$ cat src/rtl/fm_i2s_tx.sv
// I2S (Philips) master transmitter: FIFO-buffered mono samples sent in both slots of each frame.
// All outputs registered; a sample arriving with the FIFO full and no pop is dropped and flagged.
module fm_i2s_tx #(
  parameter int CLK_DIV    = 16,
  parameter int SAMPLE_W   = 16,
  parameter int SLOT_W     = 32,
  parameter int FIFO_DEPTH = 4
) (
  input  logic                        clk,
  input  logic                        rst,
  input  logic                        enable,
  input  logic signed [SAMPLE_W-1:0]  sample,
  input  logic                        sample_valid,
  input  logic                        clr_flags,
  output logic                        i2s_bclk,
  output logic                        i2s_lrclk,
  output logic                        i2s_sdata,
  output logic [$clog2(FIFO_DEPTH):0] fifo_level,
  output logic                        overflow,
  output logic                        underrun
);

  localparam int DIV_W  = $clog2(CLK_DIV);
  localparam int BIT_W  = $clog2(2 * SLOT_W);
  localparam int POS_W  = $clog2(SLOT_W);
  localparam int PTR_W  = $clog2(FIFO_DEPTH);
  localparam int LVL_W  = PTR_W + 1;
  localparam int SIDX_W = $clog2(SAMPLE_W);

  localparam logic [DIV_W-1:0] DIV_LAST = DIV_W'(CLK_DIV - 1);
  localparam logic [LVL_W-1:0] LVL_FULL = LVL_W'(FIFO_DEPTH);

  logic [DIV_W-1:0]    div_q, div_d;
  logic                bclk_q, bclk_d;
  logic [BIT_W-1:0]    bit_q, bit_d;
  logic                lrclk_q, lrclk_d;
  logic                sdata_q, sdata_d;
  logic [SAMPLE_W-1:0] word_q, word_d;
  logic [PTR_W-1:0]    rd_q, rd_d;
  logic [PTR_W-1:0]    wr_q, wr_d;
  logic [LVL_W-1:0]    lvl_q, lvl_d;
  logic                ovf_q, ovf_d;
  logic                und_q, und_d;
  logic                en_q;

  logic [SAMPLE_W-1:0] mem_q [FIFO_DEPTH];

  logic                fall;
  logic                frame_start;
  logic                pop;
  logic                push;
  logic [POS_W-1:0]    pos;
  logic [SIDX_W-1:0]   idx;

  always_comb begin
    div_d       = div_q;
    bclk_d      = bclk_q;
    bit_d       = bit_q;
    lrclk_d     = lrclk_q;
    sdata_d     = sdata_q;
    word_d      = word_q;
    rd_d        = rd_q;
    wr_d        = wr_q;
    lvl_d       = lvl_q;
    ovf_d       = ovf_q;
    und_d       = und_q;
    fall        = 1'b0;
    frame_start = 1'b0;
    pop         = 1'b0;
    push        = 1'b0;
    pos         = '0;
    idx         = '0;

    // Set events below override this clear, so a same-cycle set wins.
    if (clr_flags) begin
      ovf_d = 1'b0;
      und_d = 1'b0;
    end

    if (!enable) begin
      div_d   = '0;
      bclk_d  = 1'b0;
      bit_d   = '0;
      lrclk_d = 1'b0;
      sdata_d = 1'b0;
      word_d  = '0;
      rd_d    = '0;
      wr_d    = '0;
      lvl_d   = '0;
    end else begin
      if (div_q == DIV_LAST) begin
        div_d  = '0;
        bclk_d = ~bclk_q;
        fall   = bclk_q;
      end else begin
        div_d = div_q + 1'b1;
      end

      if (fall) begin
        bit_d = bit_q + 1'b1;
        frame_start = (bit_q == '1);
      end
      if (!en_q) frame_start = 1'b1;
      lrclk_d = bit_d[BIT_W-1];

      if (frame_start) begin
        if (lvl_q != '0) begin
          pop    = 1'b1;
          word_d = mem_q[rd_q];
          rd_d   = rd_q + 1'b1;
        end else begin
          word_d = '0;
          und_d  = 1'b1;
        end
      end

      if (sample_valid) begin
        if (lvl_q != LVL_FULL || pop) begin
          push = 1'b1;
          wr_d = wr_q + 1'b1;
        end else begin
          ovf_d = 1'b1;
        end
      end
      lvl_d = lvl_q + LVL_W'(push) - LVL_W'(pop);

      // Slot position 0 is the one-BCLK I2S delay; the word follows MSB first.
      if (fall) begin
        pos     = bit_d[POS_W-1:0];
        sdata_d = 1'b0;
        if (pos != '0 && int'(pos) <= SAMPLE_W) begin
          idx     = SIDX_W'(SAMPLE_W - int'(pos));
          sdata_d = word_d[idx];
        end
      end
    end
  end

  always_ff @(posedge clk) begin
    if (rst) begin
      div_q   <= '0;
      bclk_q  <= 1'b0;
      bit_q   <= '0;
      lrclk_q <= 1'b0;
      sdata_q <= 1'b0;
      word_q  <= '0;
      rd_q    <= '0;
      wr_q    <= '0;
      lvl_q   <= '0;
      ovf_q   <= 1'b0;
      und_q   <= 1'b0;
      en_q    <= 1'b0;
    end else begin
      div_q   <= div_d;
      bclk_q  <= bclk_d;
      bit_q   <= bit_d;
      lrclk_q <= lrclk_d;
      sdata_q <= sdata_d;
      word_q  <= word_d;
      rd_q    <= rd_d;
      wr_q    <= wr_d;
      lvl_q   <= lvl_d;
      ovf_q   <= ovf_d;
      und_q   <= und_d;
      en_q    <= enable;
    end
  end

  always_ff @(posedge clk) begin
    if (push) mem_q[wr_q] <= sample;
  end

  assign i2s_bclk   = bclk_q;
  assign i2s_lrclk  = lrclk_q;
  assign i2s_sdata  = sdata_q;
  assign fifo_level = lvl_q;
  assign overflow   = ovf_q;
  assign underrun   = und_q;

endmodule

$ cat config.mk
export PLATFORM = ihp-sg13g2
export DESIGN_NAME = fm_i2s_tx
export DESIGN_NICKNAME = d
export VERILOG_FILES = /design/src/rtl/fm_i2s_tx.sv
export SDC_FILE = /design/constraint.sdc
export NUM_CORES = 1
export LEC_CHECK = 0
export BUFFER_PORTS_ARGS = -buffer_cell sg13g2_buf_2
export CORE_ASPECT_RATIO = 1.1
export CORE_UTILIZATION = 30
export DETAILED_ROUTE_END_ITERATION = 8
export PLACE_DENSITY = 0.55
export SLEW_MARGIN = 20
export SYNTH_ARGS = -nofsm -noshare
export SYNTH_HDL_FRONTEND = slang
export SYNTH_SLANG_ARGS = --single-unit
$ cat constraint.sdc
create_clock -name clk -period 1.9 [get_ports clk]
set_input_delay 0.285 -clock clk [delete_from_list [all_inputs] [get_ports clk]]
set_output_delay 0.285 -clock clk [all_outputs]
set_load 0.05 [all_outputs]
==> summary.md, run 1 <==
| Metric | Value |
|---|---|
| Outcome | `finished, violations left` |
| Failing checks | `fanout limit` |
| HP Start | `rst` |
| Post-CTS Setup Bufs | `0` |
| R2R setup slack | `180 ps` |
| CP Cell Sequence | `nand4_1 -> nor4_2 -> nor2_1 -> a21oi_2 -> and2_1 -> nand3b_1 -> buf_1 -> mux2_1` |
| Vias per cell | `5.88` |
| Largest net degree at the start of global routing | `17` |
| Core area | `0.0316 mm2` |
| Post-synthesis sequential area ratio | `52.8%` |
| Slowest cell delay on critical path | `240 ps` |
| Max-fanout violation count | `1` |
| RR Startpoint | `div_q[0]$_SDFF_PP0_` |
| Hold WC Path Type | `input pin to register` |
| FP Rows | `49` |
| Antenna violations before repair | `0` |
| Max VDD drop | `10.4 mV` |
| Die Ht | `223 um` |
| Final setup vio count | `0` |
| Routed WL per cell | `25.9 um` |
| Min cycle time layout | `1720 ps` |
| CP Capture Type | `register` |
| Reg2reg path depth | `8` |
| Fin crit share | `90.5%` |
| Hpwl dp | `12,700 um` |
| Synth top area cells | `dfrbpq_1 (53%), mux2_1 (12%), mux4_1 (7.1%), a21oi_1 (3.2%), nor2_1 (2.6%)` |
| Hold buffers post-CTS | `0` |
| Post-Route WL | `16,200 um` |
| Metal3 WL | `6880 um` |
| Die X | `206 um` |
| Rel. slew slack | `88.6%` |
| PwrDens | `487 mW/mm2` |
| Final Hold Viols | `0` |
| Commonest non-fill, non-tap cells in the layout | `dfrbpq_1 (104), tiehi (104), mux2_1 (66)` |
| Worst-path clk slew | `30 ps` |
| Buf/Inv on CP | `1` |
| Vias in the first global route | `3,847` |
| Cts repair resizes | `0` |
| Drt pass-1 iters | `4` |
| TritonCTS clock tree | `done` |
| Clock Skews | `5.73 ps` |
| CP Depth | `8` |
| Wire length on Metal2 | `8700 um` |
| Top cell type's share of synthesized area | `52.8%` |
| Fmax | `0.581 GHz` |
| Grt ovf | `0` |
| Num ports | `29` |
| Unrepaired setup endpoints after global routing | `no` |
| Main synth FF type | `dfrbpq_1` |
| Worst setup SP type | `register` |
| Slowest cell on the critical path | `dfrbpq_1` |
| Distinct cell type count after synthesis | `34` |
| Setup TNS | `0 ps` |
| Synth area leader | `dfrbpq_1` |
| Fin area | `0.0114 mm2` |
| Fill count | `2,000` |
| CP required | `2080 ps` |
| Fin util | `36.1%` |
| Crit path max fanout | `7` |
| CTS Buffer Depth | `2` |
| Max_cap viols | `0` |
| YS warnings | `1` |
| Largest delay share family, worst path | `simple AND/OR/NAND/NOR gates` |
| PnR worst setup slack | `180 ps` |
| Diode count | `0` |
| Mapped Area | `0.00965 mm2` |
| Gr usage total | `4.93%` |
| Critical Path AT | `1900 ps` |
| Share of cells above drive strength 1 | `8.97%` |
| Input/output buffers | `28` |
| H-tree lvl count | `4` |
| Clk sinks | `104` |
| WL Metal4 | `597 um` |
| Worst-Margin Slew | `285 ps` |
| #FFs+latches synth | `104` |
| Layout Nets | `639` |
| WHS | `112 ps` |
| Synth-to-Final Area Change | `18.0%` |
| Antenna Nets Post-Route | `0` |
| Crit path kind | `register to register` |
| FF-to-FF End | `mem_q[2][10]$_DFFE_PP_` |
| Total number of vias | `3,668` |
| Hold depth | `2` |
| Post-Syn Instances | `457` |
| 1st-iter DRT viols | `186` |
| Tapcells | `0` |
| TritonCTS Buffers | `17` |
| Starting Density | `30.6%` |
| First-pass GRT wire length | `25,500 um` |
| Lkg Pwr | `1320 nW` |
| Clock latency on the worst-skew pair | `300 ps` |
| Root buffer cell | `buf_8` |
| Hold Path End | `underrun$_SDFF_PP0_` |
| Post-place setup slack | `187 ps` |
| Slew Limit Fails | `0` |
| DRC viols | `0` |
| Average instance area after synthesis | `21.1 um2` |
| Placed inst area | `0.0106 mm2` |
| Die ar. | `0.0460 mm2` |
| Gpl congestion | `0.464` |
==> synth_stat cells, types with 13 or more instances <==
| library cell | number |
|---|---|
| and2_1 | 18 |
| nand3_1 | 17 |
| buf_1 | 23 |
| nor2_1 | 34 |
| mux4_1 | 18 |
| nand2_1 | 30 |
| a21oi_1 | 34 |
| dfrbpq_1 | 104 |
| mux2_1 | 66 |
| o21ai_1 | 13 |
==> cell type report <==
cell class	instances	area, um2	area share [%]
clock inverters	8	43.5	0.383
inverters	9	49.0	0.430
tie cells	104	755	6.63
clock buffers	17	749	6.58
multi-input cells	304	4010	35.2
repair buffers	78	684	6.01
flip-flops and latches	104	5090	44.8
==> cell families after synthesis <==
group	share of synthesized area, %
flip-flops	52.8
AO/OA/AOI/OAI	6.54
XOR/XNOR	2.41
other	0.0752
AND/OR/NAND/NOR	13.1
buffers and inverters	5.60
multiplexers	19.5
==> routing by layer <==
metal   vias up  track usage (%)  share of wire [%]
Metal5        -                0                  0
Metal4        0            0.284                3.7
Metal3       93             7.58                 43
Metal2     1617             12.4                 54
Metal1     1958                -                  -
==> registers in the layout (all words and copies together), names as in the netlist, named ones only <==
| signal | cells |
|---|---|
| mem_q | 64 |
| underrun | 1 |
| word_q | 16 |
| i2s_sdata | 1 |
| overflow | 1 |
| en_q | 1 |
| wr_q | 2 |
| i2s_bclk | 1 |
| fifo_level | 3 |
| div_q | 4 |
| rd_q | 2 |
| bit_q | 6 |
==> metrics by stage <==
step | power, mW | std cells
final | 5.54 | 624
after global routing | 5.71 | 624
after CTS | 5.59 | 624
after detailed placement | 3.66 | 599
after global placement | 3.65 | 599
after floorplan | 3.56 | 560
==> worst max-delay path by stage <==
stage,start,to,slack [ps]
6_report,div_q[0]$_SDFF_PP0_,mem_q[2][10]$_DFFE_PP_,180
5_1_grt,bit_q[0]$_SDFF_PP0_,mem_q[2][10]$_DFFE_PP_,20
4_1_cts,div_q[0]$_SDFF_PP0_,mem_q[2][13]$_DFFE_PP_,150
3_5_place_dp,div_q[0]$_SDFF_PP0_,mem_q[2][13]$_DFFE_PP_,190
3_3_place_gp,bit_q[0]$_SDFF_PP0_,mem_q[2][15]$_DFFE_PP_,180
2_1_floorplan,i2s_bclk$_SDFFE_PP0P_,mem_q[0][10]$_DFFE_PP_,170
==> worst reg2reg max path: stages (launching register included) <==
cell	delay [ps]
dfrbpq_1	240
nand4_1	240
nor4_2	210
nor2_1	90
a21oi_2	120
and2_1	140
nand3b_1	170
buf_1	230
mux2_1	180
==> power by group <==
group	switching [mW]	internal, mW	total, mW
combinational	0.137	0.191	0.328
sequential	0.0708	3.23	3.30
clock	0.642	1.27	1.92
total	0.850	4.69	5.54
No activity file was read; power rests on OpenSTA's default activity.
==> inputs of run 2 (changes only) <==
--- a/config.mk
+++ b/config.mk
@@ -9,7 +9,6 @@
 export CORE_ASPECT_RATIO = 1.1
 export CORE_UTILIZATION = 30
 export DETAILED_ROUTE_END_ITERATION = 8
-export PLACE_DENSITY = 0.55
 export SLEW_MARGIN = 20
 export SYNTH_ARGS = -nofsm -noshare
 export SYNTH_HDL_FRONTEND = slang
==> run 2 against run 1 <==
Against the previous run:
- the run still ends with fanout limit unresolved
- non-clock buffer count down 3
- cell area about the same
- die area did not move
- clock power is essentially flat
- clock-buffer cell count did not move
- final cell count down 0.48%
- critical path type unchanged
- largest cell class unchanged
==> summary.md, run 2 (synthesis gave the netlist of run 1 again) <==
| Metric | Value |
|---|---|
| Outcome | `finished, violations left` |
| Failing checks | `fanout limit` |
| Core area | `0.0316 mm2 (unchanged)` |
| Worst-Margin Slew | `312 ps (+27.2 ps)` |
| Area occupied by multi-input gates | `0.00401 mm2 (unchanged)` |
| Routed WL per cell | `25.9 um (about the same)` |
| Tapcells | `0 (unchanged)` |
| Die Ht | `223 um (unchanged)` |
| PnR worst setup slack | `113 ps (-67.0 ps)` |
| Unrepaired setup endpoints after global routing | `no` |
| DRC viols | `0 (unchanged)` |
| R2R setup slack | `110 ps (-70 ps)` |
| Worst-path clk slew | `30 ps (about the same)` |
| Rel. slew slack | `87.6% (-1.1 points)` |
| Total number of vias | `3,690 (+0.60%)` |
| Hpwl dp | `12,500 um (-1.9%)` |
| Max reg flops | `64 (unchanged)` |
| Vias per cell | `5.94 (+1.1%)` |
| Min cycle time layout | `1790 ps (+67.0 ps)` |
| Post-Route WL | `16,100 um (-0.41%)` |
| Clk sinks | `104 (unchanged)` |
| Gr usage total | `4.95% (+0.024 points)` |
| Fmax | `0.560 GHz (-3.7%)` |
| Hold WC Path Type | `input pin to register` |
| Input/output buffers | `28 (unchanged)` |
| Vias in the first global route | `3,917 (+1.8%)` |
| HP Start | `rst` |
| Max-fanout violation count | `1 (unchanged)` |
| Die X | `206 um (unchanged)` |
| Largest net degree at the start of global routing | `17 (unchanged)` |
| Drt pass-1 iters | `4 (unchanged)` |
| Hold Path End | `overflow$_SDFF_PP0_` |
| Metal4 GRT Util | `0.0686% (-0.22 points)` |
| CTS Buffer Depth | `2 (unchanged)` |
| RR Startpoint | `div_q[1]$_SDFF_PP0_` |
| Metal3 usage | `7.93% (+0.35 points)` |
| Final setup vio count | `0 (unchanged)` |
| Post-place setup slack | `73.1 ps (-114 ps)` |
| Crit path max fanout | `8 (+1)` |
| Placed inst area | `0.0106 mm2 (about the same)` |
| Final Non-Filler Cells | `621 (-0.48%)` |
| 1st-iter DRT viols | `194 (+4.3%)` |
| CP required | `2090 ps (about the same)` |
| TritonCTS clock tree | `done` |
| Antenna violations before repair | `0 (unchanged)` |
| Diode count | `0 (unchanged)` |
| Final Hold Viols | `0 (unchanged)` |
| Synth-to-Final Area Change | `18.0% (about the same)` |
| CP Capture Type | `register` |
| Antenna Nets Post-Route | `0 (unchanged)` |
| Share of cells above drive strength 1 | `9.66% (+0.69 points)` |
| Setup TNS | `0 ps (unchanged)` |
| Worst setup SP type | `register` |
| Top flop regs | `mem_q: 64 flops, word_q: 16 flops, bit_q: 6 flops` |
| Placed Cells | `595 (-0.67%)` |
| Largest reg by FF count | `mem_q` |
| Critical Path AT | `1970 ps (+70 ps)` |
| Gpl congestion | `0.462 (-0.30%)` |
| FP Rows | `49 (unchanged)` |
| Fin crit share | `94.0% (+3.5 points)` |
| First-pass GRT wire length | `25,600 um (+0.20%)` |
| Hold depth | `2 (unchanged)` |
| GR Layer Usage Metal2 | `12.3% (-0.13 points)` |
| Max_cap viols | `0 (unchanged)` |
| FF-to-FF End | `i2s_sdata$_SDFFE_PP0P_` |
| Lkg Pwr | `1320 nW (about the same)` |
| Slew Limit Fails | `0 (unchanged)` |
| Reg2reg path depth | `10 (+2)` |
| WHS | `116 ps (+4.27 ps)` |
| H-tree lvl count | `4 (unchanged)` |
| Clock latency on the worst-skew pair | `300 ps (about the same)` |
| Fin area | `0.0114 mm2 (about the same)` |
| Cts repair resizes | `0 (unchanged)` |
| Grt ovf | `0 (unchanged)` |
| Clock Skews | `12.0 ps (+6.31 ps)` |
| Num ports | `29 (unchanged)` |
| Layout Nets | `636 (-0.47%)` |
| Busiest grt layer | `Metal2` |
| Commonest non-fill, non-tap cells in the layout | `dfrbpq_1 (104), tiehi (104), mux2_1 (66)` |
| Die ar. | `0.0460 mm2 (unchanged)` |
| Max VDD drop | `6.86 mV (-34%)` |
| Root buffer cell | `buf_8` |
| Starting Density | `30.6% (unchanged)` |
| Fill count | `1,983 (-0.85%)` |
| Crit path kind | `register to register` |
| TritonCTS Buffers | `17 (unchanged)` |
| Register Area | `0.00509 mm2 (unchanged)` |
| PwrDens | `487 mW/mm2 (about the same)` |
## run 2: changes by cell type in the layout (fill, tap and decap cells not counted)
| cell | change |
|---|---|
| buf_1 | -7 |
| buf_4 | +3 |
| buf_2 | +1 |
## run 2: final cells by class
class,count,area share [%]
multi-input combinational,304,35.2
clock buffer,17,6.58
sequential,104,44.7
clock inverter,8,0.382
tie,104,6.63
timing repair buffer,75,6.02
inverter,9,0.430
## run 2: critical path, cell delays in order (launching register included)
cell and delay, ps:
dfrbpq_1 230, nand4_1 120, buf_2 120, buf_1 100
or4_1 220, buf_1 160, a21oi_1 150, a221oi_1 70
or4_1 240, a221oi_1 160, a21o_1 100
## run 2: per-stage QoR
stage          power [mW]  util [%]
3_5_place_dp         3.66      33.5
3_3_place_gp         3.65      33.5
6_report             5.54      36.1
5_1_grt              5.72      36.1
4_1_cts              5.59      36.0
2_1_floorplan        3.56         -
## run 2: routing by layer
layer	up-vias	wire, um
Metal1	1940	-
Metal2	1688	8570
Metal4	0	357
Metal5	-	0
Metal3	62	7190
## run 2: worst max path at each step
stage,slack (ps),start,cells past startpoint,to
floorplan,170,i2s_bclk$_SDFFE_PP0P_,11,mem_q[0][10]$_DFFE_PP_
global placement,60,div_q[0]$_SDFF_PP0_,9,i2s_sdata$_SDFFE_PP0P_
detailed placement,70,div_q[0]$_SDFF_PP0_,9,i2s_sdata$_SDFFE_PP0P_
CTS,50,div_q[0]$_SDFF_PP0_,9,i2s_sdata$_SDFFE_PP0P_
global route,20,div_q[1]$_SDFF_PP0_,10,i2s_sdata$_SDFFE_PP0P_
finish,110,div_q[1]$_SDFF_PP0_,10,i2s_sdata$_SDFFE_PP0P_
## run 2: what timing repair did
item / in CTS / in global routing
setup buffers: 0 / 1
endpoints found under the setup margin: 0 / 8
hold buffers: 0 / 0
## run 2: power breakdown
part	internal [mW]	switching, mW	total (mW)
Clock	1.27	0.639	1.91
Combinational	0.194	0.137	0.330
Sequential	3.23	0.0715	3.30
==> inputs of run 3 (changes only) <==
--- a/config.mk
+++ b/config.mk
@@ -8,7 +8,10 @@
 export BUFFER_PORTS_ARGS = -buffer_cell sg13g2_buf_2
 export CORE_ASPECT_RATIO = 1.1
 export CORE_UTILIZATION = 30
+export CTS_CLUSTER_SIZE = 8
 export DETAILED_ROUTE_END_ITERATION = 8
+export MAX_ROUTING_LAYER = Metal4
+export SETUP_SLACK_MARGIN = 0.05
 export SLEW_MARGIN = 20
 export SYNTH_ARGS = -nofsm -noshare
 export SYNTH_HDL_FRONTEND = slang
==> run 3 against run 2 <==
Against the previous run:
- critical path type unchanged
- highest routed layer unchanged
- clock power is essentially flat
- global-route usage rose by 1.9 points
- critical endpoint unchanged
- final cell count increased by 0.32%
- combinational power hardly changed
- routed wire length is essentially flat
- cell area is 0.14% higher
- via count hardly changed
- the run still ends with fanout limit unresolved
- clock-buffer cell count is the same
- sequential cell count is the same
==> summary.md, run 3 (synthesis gave the netlist of run 1 again) <==
| Metric | Value |
|---|---|
| Die Ht | `223 um (unchanged)` |
| Wire length on Metal2 | `8330 um (-2.9%)` |
| Vias in the first global route | `3,937 (+0.51%)` |
| Largest reg by FF count | `mem_q` |
| Hold WC Path Type | `input pin to register` |
| Clock latency on the worst-skew pair | `300 ps (about the same)` |
| Worst-Margin Slew | `314 ps (+1.85 ps)` |
| Starting Density | `30.6% (unchanged)` |
| Register Area | `0.00509 mm2 (unchanged)` |
| Worst setup SP type | `register` |
| PwrDens | `486 mW/mm2 (-0.17%)` |
| DRC viols | `0 (unchanged)` |
| Crit path kind | `register to register` |
| Antenna Nets Post-Route | `0 (unchanged)` |
| Fill count | `1,984 (+0.050%)` |
| Fin util | `36.1% (+0.052 points)` |
| Antenna violations before repair | `0 (unchanged)` |
| Outcome | `finished, violations left` |
| Total number of vias | `3,688 (-0.054%)` |
| Layout Nets | `638 (+0.31%)` |
| PnR worst setup slack | `147 ps (+33.4 ps)` |
| CP Capture Point | `i2s_sdata$_SDFFE_PP0P_` |
| Max_cap viols | `0 (unchanged)` |
| First-pass GRT wire length | `25,700 um (+0.39%)` |
| Final Non-Filler Cells | `623 (+0.32%)` |
| Crit path max fanout | `8 (unchanged)` |
| Setup TNS | `0 ps (unchanged)` |
| Post-Route WL | `16,100 um (about the same)` |
| Grt ovf | `0 (unchanged)` |
| Fmax | `0.570 GHz (+1.9%)` |
| Diode count | `0 (unchanged)` |
| Fin crit share | `92.3% (-1.8 points)` |
| Worst Setup SP | `div_q[0]$_SDFF_PP0_` |
| Placed Cells | `595 (unchanged)` |
| Worst-path clk slew | `30 ps (about the same)` |
| Synth-to-Final Area Change | `18.1%` |
| Input/output buffers | `28 (unchanged)` |
| Clock Skews | `13.7 ps (+1.65 ps)` |
| 1st-iter DRT viols | `233 (+20%)` |
| Vias per cell | `5.92 (-0.38%)` |
| Max-fanout violation count | `1 (unchanged)` |
| Largest net degree at the start of global routing | `17 (unchanged)` |
| CP Capture Type | `register` |
| Tapcells | `0 (unchanged)` |
| Metal3 WL | `7140 um (-0.63%)` |
| Lkg Pwr | `1320 nW (about the same)` |
| Critical Path AT | `1940 ps (-30 ps)` |
| Min cycle time layout | `1750 ps (-33.4 ps)` |
| FP Rows | `49 (unchanged)` |
| Root buffer cell | `buf_8` |
| Hpwl dp | `12,500 um (unchanged)` |
| CP required | `2090 ps (about the same)` |
| Reg2reg path depth | `10 (unchanged)` |
| Share of cells above drive strength 1 | `9.79% (+0.13 points)` |
| Max VDD drop | `12.4 mV (+81%)` |
| Core area | `0.0316 mm2 (unchanged)` |
| CTS Buffer Depth | `2 (unchanged)` |
| R2R setup slack | `150 ps (+30 ps)` |
| Num ports | `29 (unchanged)` |
| TritonCTS Buffers | `17 (unchanged)` |
| Failing checks | `fanout limit` |
| Top flop regs | `mem_q: 64 flops, word_q: 16 flops, bit_q: 6 flops` |
| Hold buffers post-CTS | `0 (unchanged)` |
| Final total power | `5.54 mW (about the same)` |
| Unrepaired setup endpoints after global routing | `yes` |
| TritonCTS clock tree | `done` |
| Final Hold Viols | `0 (unchanged)` |
| Die ar. | `0.0460 mm2 (unchanged)` |
| Routed WL per cell | `25.8 um (-0.42%)` |
| Commonest non-fill, non-tap cells in the layout | `dfrbpq_1 (104), tiehi (104), mux2_1 (66)` |
| FF-to-FF End | `i2s_sdata$_SDFFE_PP0P_` |
| Gpl congestion | `0.569 (+23%)` |
| Drt pass-1 iters | `4 (unchanged)` |
| Max reg flops | `64 (unchanged)` |
| Final setup vio count | `0 (unchanged)` |
| Rel. slew slack | `87.5% (about the same)` |
| Gr usage total | `6.90% (+1.9 points)` |
| H-tree lvl count | `4 (unchanged)` |
| RR Startpoint | `div_q[0]$_SDFF_PP0_` |
| Die X | `206 um (unchanged)` |
| Area occupied by multi-input gates | `0.00401 mm2 (unchanged)` |
| Clk sinks | `104 (unchanged)` |
| Post-place setup slack | `73.1 ps (unchanged)` |
| Slew Limit Fails | `0 (unchanged)` |
| WL Metal4 | `630 um (+76%)` |
-- run 3: worst min-delay path by stage --
stage                       endpoint  slack [ps]                  start  cells after the start
3_3_place_gp   word_q[15]$_SDFF_PP0_         280  word_q[15]$_SDFF_PP0_                      2
3_5_place_dp   word_q[11]$_SDFF_PP0_         290  word_q[11]$_SDFF_PP0_                      2
2_1_floorplan  word_q[13]$_SDFF_PP0_         270  word_q[13]$_SDFF_PP0_                      2
5_1_grt          overflow$_SDFF_PP0_         100                    rst                      2
6_report         overflow$_SDFF_PP0_         120                    rst                      2
4_1_cts          overflow$_SDFF_PP0_          90                    rst                      2
-- run 3: layout make-up --
class / count / share of cell area (%)
clock buffer: 17 / 6.57
clock inverter: 8 / 0.382
inverter: 9 / 0.430
multi-input combinational: 304 / 35.2
sequential: 104 / 44.7
tie: 104 / 6.62
timing repair buffer: 77 / 6.16
-- run 3: critical path: stages, from the launching register on --
cell	delay [ps]
dfrbpq_1	230
nand4_1	130
buf_2	110
buf_1	100
or4_1	230
buf_2	130
a21oi_1	130
a221oi_1	70
or4_1	240
a221oi_1	160
a21o_1	110
-- run 3: power by group --
| group | switching [mW] | total (mW) | internal, mW |
|---|---|---|---|
| Clock | 0.638 | 1.91 | 1.27 |
| Sequential | 0.0712 | 3.30 | 3.23 |
| Combinational | 0.137 | 0.331 | 0.194 |
-- run 3: metrics by stage --
stage	hold slack [ps]	area [um2]
CTS	89.4	11400
global placement	282	10600
detailed placement	292	10600
floorplan	273	10400
finish	117	11400
global route	98.6	11400
-- run 3: what timing repair did --
item                                    in CTS  in global routing
setup buffers                                0                  3
gates resized for setup                      0                  1
endpoints found under the setup margin       1                 13
gates cloned                                 0                  0
pin swaps                                    1                  1
endpoints found under the hold margin        0                  0
-- run 3: routing by layer --
layer | GRT usage (%) | part of all wire (%) | vias up
Metal1 | - | - | 1945
Metal5 | - | 0 | -
Metal2 | 12.4 | 52 | 1656
Metal3 | 7.91 | 44 | 87
Metal4 | 0.0686 | 3.9 | 0
